<file path="config.mk">
export PLATFORM = asap7
export DESIGN_NAME = mfsk_modulator
export DESIGN_NICKNAME = d
export VERILOG_FILES = /design/src/rtl/mfsk_modulator.sv
export SDC_FILE = /design/constraint.sdc
export NUM_CORES = 1
export LEC_CHECK = 0
export BUFFER_PORTS_ARGS = -buffer_cell BUFx2_ASAP7_75t_R
export CORE_AREA = 0.5 0.5 4.9 5.1
export CORNER = TC
export DETAILED_ROUTE_END_ITERATION = 6
export DIE_AREA = 0 0 5.4 5.6
export GPL_TIMING_DRIVEN = 0
export PLACE_DENSITY = 0.69
export SYNTH_ARGS = -nofsm -noshare
export SYNTH_HDL_FRONTEND = slang
export SYNTH_SLANG_ARGS = --single-unit
</file>
<file path="constraint.sdc">
# times in ps, capacitances in fF
create_clock -name clk -period 730 [get_ports clk]
set_clock_uncertainty 10 [all_clocks]
set_input_delay 146 -clock clk [delete_from_list [all_inputs] [get_ports clk]]
set_output_delay 146 -clock clk [all_outputs]
set_load 10 [all_outputs]
</file>
<file path="src/rtl/mfsk_modulator.sv">
// M-ary FSK modulator: symbol stream in, phase-continuous square-wave tones out.
// Tone k toggles every DIV_BASE + k*DIV_STEP clocks; each symbol lasts SYM_LEN clocks.
module mfsk_modulator #(
   parameter int SYM_BITS = 2,
   parameter int DIV_BASE = 2,
   parameter int DIV_STEP = 1,
   parameter int SYM_LEN  = 24
) (
   input  logic                clk,
   input  logic                rst_n,
   input  logic                s_valid,
   output logic                s_ready,
   input  logic [SYM_BITS-1:0] s_data,
   output logic                fsk_out,
   output logic [SYM_BITS-1:0] tone_idx,
   output logic                busy,
   output logic                sym_strobe
);

   localparam int HP_MAX = DIV_BASE + ((1 << SYM_BITS) - 1) * DIV_STEP;
   localparam int HW = (HP_MAX > 1) ? $clog2(HP_MAX) : 1;
   localparam int SW = (SYM_LEN > 1) ? $clog2(SYM_LEN) : 1;
   localparam logic [SW-1:0] SCNT_LAST = SW'(SYM_LEN - 1);

   localparam logic [0:0] ST_IDLE = 1'b0;
   localparam logic [0:0] ST_SEND = 1'b1;

   logic [0:0]          r_state;
   logic [HW-1:0]       r_hcnt;
   logic [SW-1:0]       r_scnt;
   logic                r_fsk;
   logic [SYM_BITS-1:0] r_tone;
   logic                r_strobe;

   logic [31:0] w_hp_m1;
   logic        w_wrap;
   logic        w_last;

   assign w_hp_m1 = 32'(DIV_BASE - 1) + 32'(r_tone) * 32'(DIV_STEP);
   // >= so a long count left over from a slower tone still wraps at once
   assign w_wrap  = 32'(r_hcnt) >= w_hp_m1;
   assign w_last  = (r_scnt == SCNT_LAST);

   assign s_ready    = (r_state == ST_IDLE) | w_last;
   assign busy       = (r_state == ST_SEND);
   assign fsk_out    = r_fsk;
   assign tone_idx   = r_tone;
   assign sym_strobe = r_strobe;

   always_ff @(posedge clk or negedge rst_n) begin
      if (!rst_n) begin
         r_state  <= ST_IDLE;
         r_hcnt   <= '0;
         r_scnt   <= '0;
         r_fsk    <= 1'b0;
         r_tone   <= '0;
         r_strobe <= 1'b0;
      end else begin
         r_strobe <= 1'b0;
         if (r_state == ST_IDLE) begin
            r_fsk  <= 1'b0;
            r_hcnt <= '0;
            r_scnt <= '0;
            if (s_valid) begin
               r_state  <= ST_SEND;
               r_tone   <= s_data;
               r_strobe <= 1'b1;
            end
         end else begin
            if (w_wrap) begin
               r_fsk  <= ~r_fsk;
               r_hcnt <= '0;
            end else begin
               r_hcnt <= r_hcnt + HW'(1);
            end
            if (!w_last) begin
               r_scnt <= r_scnt + SW'(1);
            end else if (s_valid) begin
               // back-to-back: tone counter keeps running for phase continuity
               r_tone   <= s_data;
               r_scnt   <= '0;
               r_strobe <= 1'b1;
            end else begin
               r_state <= ST_IDLE;
               r_fsk   <= 1'b0;
               r_hcnt  <= '0;
               r_scnt  <= '0;
            end
         end
      end
   end

endmodule

</file>
==> impl_metrics.ini, run 1 <==
[outcome]
status = completed

[die]
num_rows = 16
floorplan.initialDensity_pct = 48.1
io_pins = 11
dieArea_um2 = 30.2
die_h_um = 5.60
fp.dieW_um = 5.40
core_area_um2 = 18.7

[pwr]
p_leak_nw = 6.75
switching_share_pct = 40.4
internal_power_mw = 0.0685
power_frac_comb_pct = 51.2
clockPowerShare_pct = 10.7
power_density_nw_per_um2 = 10000
ir_drop_mv = 2.45
power.net_switching_mw = 0.0465
p_seq_share_pct = 38.1

[cts]
cts-htree-levels = 1
hold_buffers = 0
postCtsSetupBuffers = 0
post_cts_resize_count = 0
insertion_delay_ps = 41
clockBufferDepth = 2
cts_root_buffer = BUFx2
numCtsBuffers = 3
clkSinkCount = 13
cts_tree = built
clk_pin_slew_ps = 23

[placement]
placed_cells = 111
place_area_um2 = 11.2
portBuffers = 10
dpl.hpwl_um = 95.7
gp_congestion = 0.521

[timing]
setup_viol = 0
slew_headroom_pct = 82.2
min_period_ps = 391
fmax_ghz = 2.56
timing.final.hold_violations = 0
rsz0062_at_grt = false
fin_tns_setup_ps = 0
slew_viol_final = 0
worstMarginPinSlew_ps = 56.9
timing.final.crit_share_pct = 53.6

[global_route]
grt_max_degree = 14
grt-ovfl-total = 0
grt_pass1_vias = 538
grt_use_total_pct = 6.22
grt_first_pass_wirelength_um = 210

[synthesis]
synthArstFlopShare_pct = 100
synth_seq_cells = 13
synth_commonest_cells = DFFASRHQNx1, INVx1, AND2x2, AND3x1
synth_cell_types = 21
synth_cells = 57
yosysMostFrequentCell = DFFASRHQNx1
ys_warn_count = 1
ys_top_cells_by_area = DFFASRHQNx1, AND2x2, INVx1, AND3x1, OA211x2
syn_area_um2 = 8.98
yosysSeqAreaShare_pct = 54.9
synth_top_cell_area_share_pct = 54.9
synth_top_area_cell = DFFASRHQNx1
synth.avg_cell_area_um2 = 0.158
ys_dominant_reg_cell = DFFASRHQNx1

[setup_path]
path_max_fanout = 6
r2r_slack_ps = 473
crit_type = flip-flop to output pin
r2r-end = fsk_out$_DFF_PN0_
r2r-start = r_scnt[0]$_DFF_PN0_
end_kind = output pin
arrival_ps = 235
rr_worst_depth = 4
cp-start-kind = flip-flop
worstPathRequired_ps = 574

[cells_and_area]
final_cell_area_um2 = 11.5
fin_cells = 115
fin_nets = 89
layout-drive-gt1-share_pct = 37.3
fin_util_pct = 61.4
antenna_cells = 0
area_growth_pct = 27.6

[route]
drt_first_pass_iters = 2
drt_iter0_drc = 8
ant_nets = 0
drt-m2-wl_um = 51
route.m3.wl_um = 60
vias = 584
wl_m4_um = 5
vias_per_cell = 5.08
wl_per_cell_um = 1.08
routed_wl_um = 124
drcViolationCount = 0

[job]
cap_violations = 0

[worst_hold_path]
hold_start = r_scnt[2]$_DFF_PN0_
holdCritPathClass = flip-flop to flip-flop
whs_path_depth = 2
holdPathEnd = r_scnt[2]$_DFF_PN0_
## kinds of logic after synthesis
logic type,after synthesis,share of synthesized area [%]
xor gates and xnor gates,3,5.36
AOI/OAI and AO/OA,12,16.1
and+or+nand+nor,17,17.7
DFF,13,54.9
buffers and inverters,11,5.52
other,1,0.487
## registers in the layout (all words and copies together) (netlist names)
register / cells
tone_idx: 2
sym_strobe: 1
r_hcnt: 3
fsk_out: 1
r_scnt: 5
busy: 1
## cell type report
type                    count  area [um^2]
flip-flops and latches     13         4.93
clock buffers               4        0.292
multi-input cells          32         3.51
fillers                   112         7.20
repair buffers             10        0.729
tie cells                  13        0.569
well taps                  32        0.933
inverters                  11        0.496
## stage by stage
step | hold WS, ps | total power, mW | setup WS, ps
global route | 69.9 | 0.120 | 330
floorplan | 63.9 | 0.0959 | 421
finish | 66.2 | 0.115 | 339
global placement | 66.4 | 0.103 | 390
detailed placement | 68.4 | 0.104 | 389
CTS | 66.9 | 0.116 | 338
## routing by layer
layer | share of wire [%] | GRT usage (%)
M2 | 41 | 13.4
M3 | 48 | 11.8
M4 | 4.0 | 1.31
M5 | 5.6 | 4.37
M6 | 0 | 0
M7 | 0 | 0
## worst max-delay path by stage
stage / from / endpoint / slack (ps) / cells after the start
after global placement: r_scnt[0]$_DFF_PN0_ / s_ready / 390 / 3
after detailed placement: r_scnt[0]$_DFF_PN0_ / s_ready / 389 / 3
after CTS: r_scnt[0]$_DFF_PN0_ / s_ready / 338 / 3
final: r_scnt[0]$_DFF_PN0_ / s_ready / 339 / 3
after global routing: r_scnt[0]$_DFF_PN0_ / s_ready / 330 / 3
after floorplan: r_scnt[0]$_DFF_PN0_ / s_ready / 421 / 2
## critical path: stages, from the launching register on
cell         delay (ps)
DFFASRHQNx1          79
NOR3x1               36
AO31x2               36
BUFx2                40
## cell usage in the layout (no fill, tap or decap), types with 2 or more instances in the layout
master       count
AND3x1           4
TIEHIx1         13
OA21x2           3
AO21x1           2
XOR2x2           2
NAND2x1          2
BUFx2           14
OAI21x1          2
INVx1           10
OA211x2          3
DFFASRHQNx1     13
AND2x2           5
## power by group through the flow
stage	Combinational, mW	Sequential, mW	Clock [mW]
floorplan	0.0525	0.0434	0
global placement	0.0587	0.0443	0
detailed placement	0.0590	0.0447	0
CTS	0.0591	0.0440	0.0126
global route	0.0614	0.0448	0.0136
finish	0.0589	0.0439	0.0123
Note: power is estimated with default switching activity, not from simulation.
==> run 2: changes to the inputs <==
--- a/config.mk
+++ b/config.mk
@@ -6,10 +6,10 @@
 export NUM_CORES = 1
 export LEC_CHECK = 0
 export BUFFER_PORTS_ARGS = -buffer_cell BUFx2_ASAP7_75t_R
-export CORE_AREA = 0.5 0.5 4.9 5.1
+export CORE_AREA = 0.5 0.5 5 5.2
 export CORNER = TC
 export DETAILED_ROUTE_END_ITERATION = 6
-export DIE_AREA = 0 0 5.4 5.6
+export DIE_AREA = 0 0 5.5 5.7
 export GPL_TIMING_DRIVEN = 0
 export PLACE_DENSITY = 0.69
 export SYNTH_ARGS = -nofsm -noshare
==> constraint.sdc (replaced) <==
# times in ps, capacitances in fF
create_clock -name clk -period 330 [get_ports clk]
set_clock_uncertainty 10 [all_clocks]
set_input_delay 66 -clock clk [delete_from_list [all_inputs] [get_ports clk]]
set_output_delay 66 -clock clk [all_outputs]
set_load 10 [all_outputs]
==> run 2 against run 1 <==
Effect of this change:
- largest cell class unchanged
- worst hold slack lost 54 ps
- sequential share of layout area shrank 0.22 points
- largest power group unchanged
- non-clock buffer count stayed put
- register-to-register slack got worse by 400 ps
- combinational power is 120% higher
- utilization is 4.7 points lower
- critical path type unchanged
- cell count rose by 1.7%
==> impl_metrics.ini, run 2 (same netlist as run 1, synthesis figures left out) <==
[cts]
cts_root_buffer = BUFx2
cts_tree = built
postCtsSetupBuffers = 0
numCtsBuffers = 3
clkSinkCount = 13
insertion_delay_ps = 41
hold_buffers = 0
clockBufferDepth = 2
clk_pin_slew_ps = 24
cts-htree-levels = 1
post_cts_resize_count = 0

[timing]
timing.final.crit_share_pct = 94.1
setup_viol = 0
rsz0062_at_grt = false
slew_viol_final = 0
fin_tns_setup_ps = 0
fin_ws_ps = 19.6
worstMarginPinSlew_ps = 56.2
slew_headroom_pct = 82.4
fmax_ghz = 3.22
min_period_ps = 310
timing.final.hold_violations = 0

[placement]
gp_congestion = 0.506
pre_cts_ws_ps = 69.5
portBuffers = 10
dpl.hpwl_um = 94.7
place_area_um2 = 11.2

[die]
dieArea_um2 = 31.4
die_h_um = 5.70
num_rows = 17
fp.dieW_um = 5.50
io_pins = 11
core_area_um2 = 20.3
floorplan.initialDensity_pct = 44.2

[route]
drt_first_pass_iters = 2
vias_per_cell = 4.69
routed_wl_um = 117
ant_nets = 0
drcViolationCount = 0
wl_per_cell_um = 1.00
drt_iter0_drc = 11
vias = 549

[setup_path]
path_max_fanout = 6
arrival_ps = 234
end_kind = output pin
worstPathRequired_ps = 254
cp-start-kind = flip-flop
crit_type = flip-flop to output pin

[cells_and_area]
regMostFlops = r_scnt
final_cell_area_um2 = 11.5
fin_nets = 89
largest_reg_flops = 5
fin_util_pct = 56.7
fill_cells = 113
mostFrequentLayoutCells = BUFx2, DFFASRHQNx1, TIEHIx1, INVx1, AND2x2
layout-drive-gt1-share_pct = 37.3
antenna_cells = 0
layout_commonest_cell = BUFx2
area_growth_pct = 28.3

[global_route]
grt_first_pass_wirelength_um = 192
grt_use_total_pct = 5.07
grt_max_degree = 14
grt-ovfl-total = 0
grt_pass1_vias = 500

[worst_hold_path]
holdCritPathClass = input pin to asynchronous set/reset pin

[job]
cap_violations = 0

[outcome]
status = completed

[pwr]
p_leak_nw = 6.75
power_density_nw_per_um2 = 22100
ir_drop_mv = 5.15
## run 2: cell counts in the layout (fill, tap and decap cells not counted)
No cell type changed its count.
## run 2: worst paths after layout
path | slack (ps) | end | from | depth (start not counted)
worst max-delay path | 20 | s_ready | r_scnt[0]$_DFF_PN0_ | 3
worst min-delay path | 12 | busy$_DFF_PN0_ | rst_n | 1
worst max register to register | 76 | fsk_out$_DFF_PN0_ | r_scnt[0]$_DFF_PN0_ | 4
worst min register to register | 67 | r_scnt[2]$_DFF_PN0_ | r_scnt[2]$_DFF_PN0_ | 2
max in group asynchronous | 280 | fsk_out$_DFF_PN0_ | rst_n | 1
min in group clk | 35 | tone_idx[0]$_DFFE_PN0P_ | s_data[0] | 2
## run 2: layout make-up
type / instances / area (um^2) / share of cell area [%]
tap: 34 / 0.991 / 8.61
tie: 13 / 0.569 / 4.94
clock buffer: 4 / 0.292 / 2.53
timing repair buffer: 10 / 0.729 / 6.33
multi-input combinational: 32 / 3.51 / 30.5
inverter: 11 / 0.496 / 4.30
sequential: 13 / 4.93 / 42.8
## run 2: worst max-delay path, cell delays in order (launching register included)
cell and delay [ps]:
DFFASRHQNx1 80, NOR3x1 36, AO31x2 36, BUFx2 40
## run 2: power by group
group	switching, mW	internal [mW]
Sequential	0.0214	0.0756
Clock	0.0146	0.0123
Combinational	0.0666	0.0637
Total	0.103	0.152
## run 2: layer usage
| metal | GRT usage (%) | up-vias | wire length (um) |
|---|---|---|---|
| M1 | - | 224 | - |
| M2 | 12.1 | 293 | 48 |
| M3 | 8.88 | 24 | 57 |
| M4 | 1.28 | 8 | 6 |
| M5 | 3.25 | 0 | 4 |
| M6 | 0 | 0 | 0 |
| M7 | 0 | - | 0 |
## run 2: metrics by stage
step                      hold WS, ps  cells  total power, mW
after floorplan                  34.8     69            0.212
after CTS                        13.0    117            0.256
after detailed placement         62.4    113            0.230
final                            12.1    117            0.254
after global placement           62.4    113            0.227
after global routing             12.1    117            0.262
==> run 3: changes to the inputs <==
--- a/config.mk
+++ b/config.mk
@@ -5,7 +5,7 @@
 export SDC_FILE = /design/constraint.sdc
 export NUM_CORES = 1
 export LEC_CHECK = 0
-export BUFFER_PORTS_ARGS = -buffer_cell BUFx2_ASAP7_75t_R
+export BUFFER_PORTS_ARGS = -buffer_cell BUFx4_ASAP7_75t_R
 export CORE_AREA = 0.5 0.5 5 5.2
 export CORNER = TC
 export DETAILED_ROUTE_END_ITERATION = 6
==> run 3 against run 2 <==
Effect of this change:
- design area up 2.5%
- via count up 6.6%
- worst setup slack better by 0.41 ps
- combinational power up 4%
- critical path depth unchanged
- highest routed layer unchanged
- fmax up 0.13%
==> impl_metrics.ini, run 3 (same netlist as run 1, synthesis figures left out) <==
[outcome]
status = completed

[cts]
clkSinkCount = 13
insertion_delay_ps = 41
clk_pin_slew_ps = 24
cts_tree = built
numCtsBuffers = 3
post_cts_resize_count = 0
cts_root_buffer = BUFx2
hold_buffers = 0
postCtsSetupBuffers = 0
cts-htree-levels = 1
clockBufferDepth = 2

[route]
routed_wl_um = 123
vias_per_cell = 5.00
drcViolationCount = 0
drt_first_pass_iters = 2
wl_m4_um = 5
drt_iter0_drc = 20
vias = 585
wl_per_cell_um = 1.05
route.m3.wl_um = 59
ant_nets = 0
drt-m2-wl_um = 54

[timing]
slew_headroom_pct = 82.8
timing.final.hold_violations = 0
fin_ws_ps = 20.0
fmax_ghz = 3.23
worstMarginPinSlew_ps = 55.1
min_period_ps = 310
slew_viol_final = 0
hold_slack_ps = 11.7
timing.final.crit_share_pct = 93.9
setup_viol = 0
rsz0062_at_grt = false
fin_tns_setup_ps = 0

[global_route]
grt_max_degree = 14
grt_use_total_pct = 5.56
grt_pass1_vias = 540
grt-ovfl-total = 0
grt_first_pass_wirelength_um = 213

[setup_path]
arrival_ps = 234
critPathMaxStageDelay_ps = 79
cp-start-kind = flip-flop
path_max_fanout = 6
end_kind = output pin
cp_cell_sequence = NOR3x1 -> AO31x2 -> BUFx4
r2r_slack_ps = 74
rr_worst_depth = 4
crit_type = flip-flop to output pin
cp_slowest_cell = DFFASRHQNx1
r2r-start = r_scnt[0]$_DFF_PN0_
r2r-end = fsk_out$_DFF_PN0_
worstPathRequired_ps = 254

[placement]
placed_cells = 113
dpl.hpwl_um = 93.3
pre_cts_ws_ps = 70.2
place_area_um2 = 11.5
portBuffers = 10
gp_congestion = 0.506

[die]
io_pins = 11
fp.dieW_um = 5.50
core_area_um2 = 20.3
num_rows = 17
dieArea_um2 = 31.4
die_h_um = 5.70
floorplan.initialDensity_pct = 44.2

[cells_and_area]
regMostFlops = r_scnt
final_cell_area_um2 = 11.8
area_growth_pct = 31.5
fin_nets = 89
fin_cells = 117
antenna_cells = 0
mostFrequentLayoutCells = DFFASRHQNx1, TIEHIx1, INVx1, BUFx4, AND2x2
layout-drive-gt1-share_pct = 37.3
fin_util_pct = 58.1
largest_reg_flops = 5

[pwr]
power_density_nw_per_um2 = 22000
finalPower_mw = 0.259
ir_drop_mv = 5.96
p_leak_nw = 7.40

[worst_hold_path]
holdCritPathClass = input pin to asynchronous set/reset pin

[job]
cap_violations = 0
==> run 3: changes by cell type in the layout (fill, tap and decap cells not counted) <==
| cell | change |
|---|---|
| BUFx2 | -10 |
| BUFx4 | +10 |
==> run 3: power by group <==
group / switching (mW) / internal [mW] / total, mW
combinational: 0.0665 / 0.0687 / 0.135
sequential: 0.0210 / 0.0756 / 0.0967
clock: 0.0151 / 0.0123 / 0.0274
total: 0.103 / 0.157 / 0.259
==> run 3: per-layer routing <==
| metal | GRT usage, % | share of wire, % |
|---|---|---|
| M5 | 3.25 | 3.3 |
| M2 | 14.1 | 44 |
| M6 | 0 | 0 |
| M7 | 0 | 0 |
| M4 | 1.71 | 4.1 |
| M3 | 9.18 | 48 |
==> run 3: cell type report <==
type / count / area [um^2]
Tap cell: 34 / 0.991
Clock buffer: 4 / 0.292
Multi-Input combinational cell: 32 / 3.51
Sequential cell: 13 / 4.93
Fill cell: 116 / 8.51
Timing Repair Buffer: 10 / 1.02
Tie cell: 13 / 0.569
Inverter: 11 / 0.496
==> run 3: worst max path at each step <==
stage          depth (start not counted)           startpoint           endpoint  slack [ps]
3_3_place_gp                           3  r_scnt[0]$_DFF_PN0_            s_ready          69
3_5_place_dp                           3  r_scnt[0]$_DFF_PN0_            s_ready          70
4_1_cts                                3  r_scnt[0]$_DFF_PN0_            s_ready          19
2_1_floorplan                          4  r_scnt[0]$_DFF_PN0_  fsk_out$_DFF_PN0_          85
6_report                               3  r_scnt[0]$_DFF_PN0_            s_ready          20
5_1_grt                                3  r_scnt[0]$_DFF_PN0_            s_ready          12
==> run 3: worst max-delay path, delay by kind of cell (launching register included) <==
kind | cells | cell delay (ps)
buffers and inverters | 1 | 41
and+or+nand+nor | 1 | 35
DFF | 1 | 79
AOI/OAI and AO/OA | 1 | 36
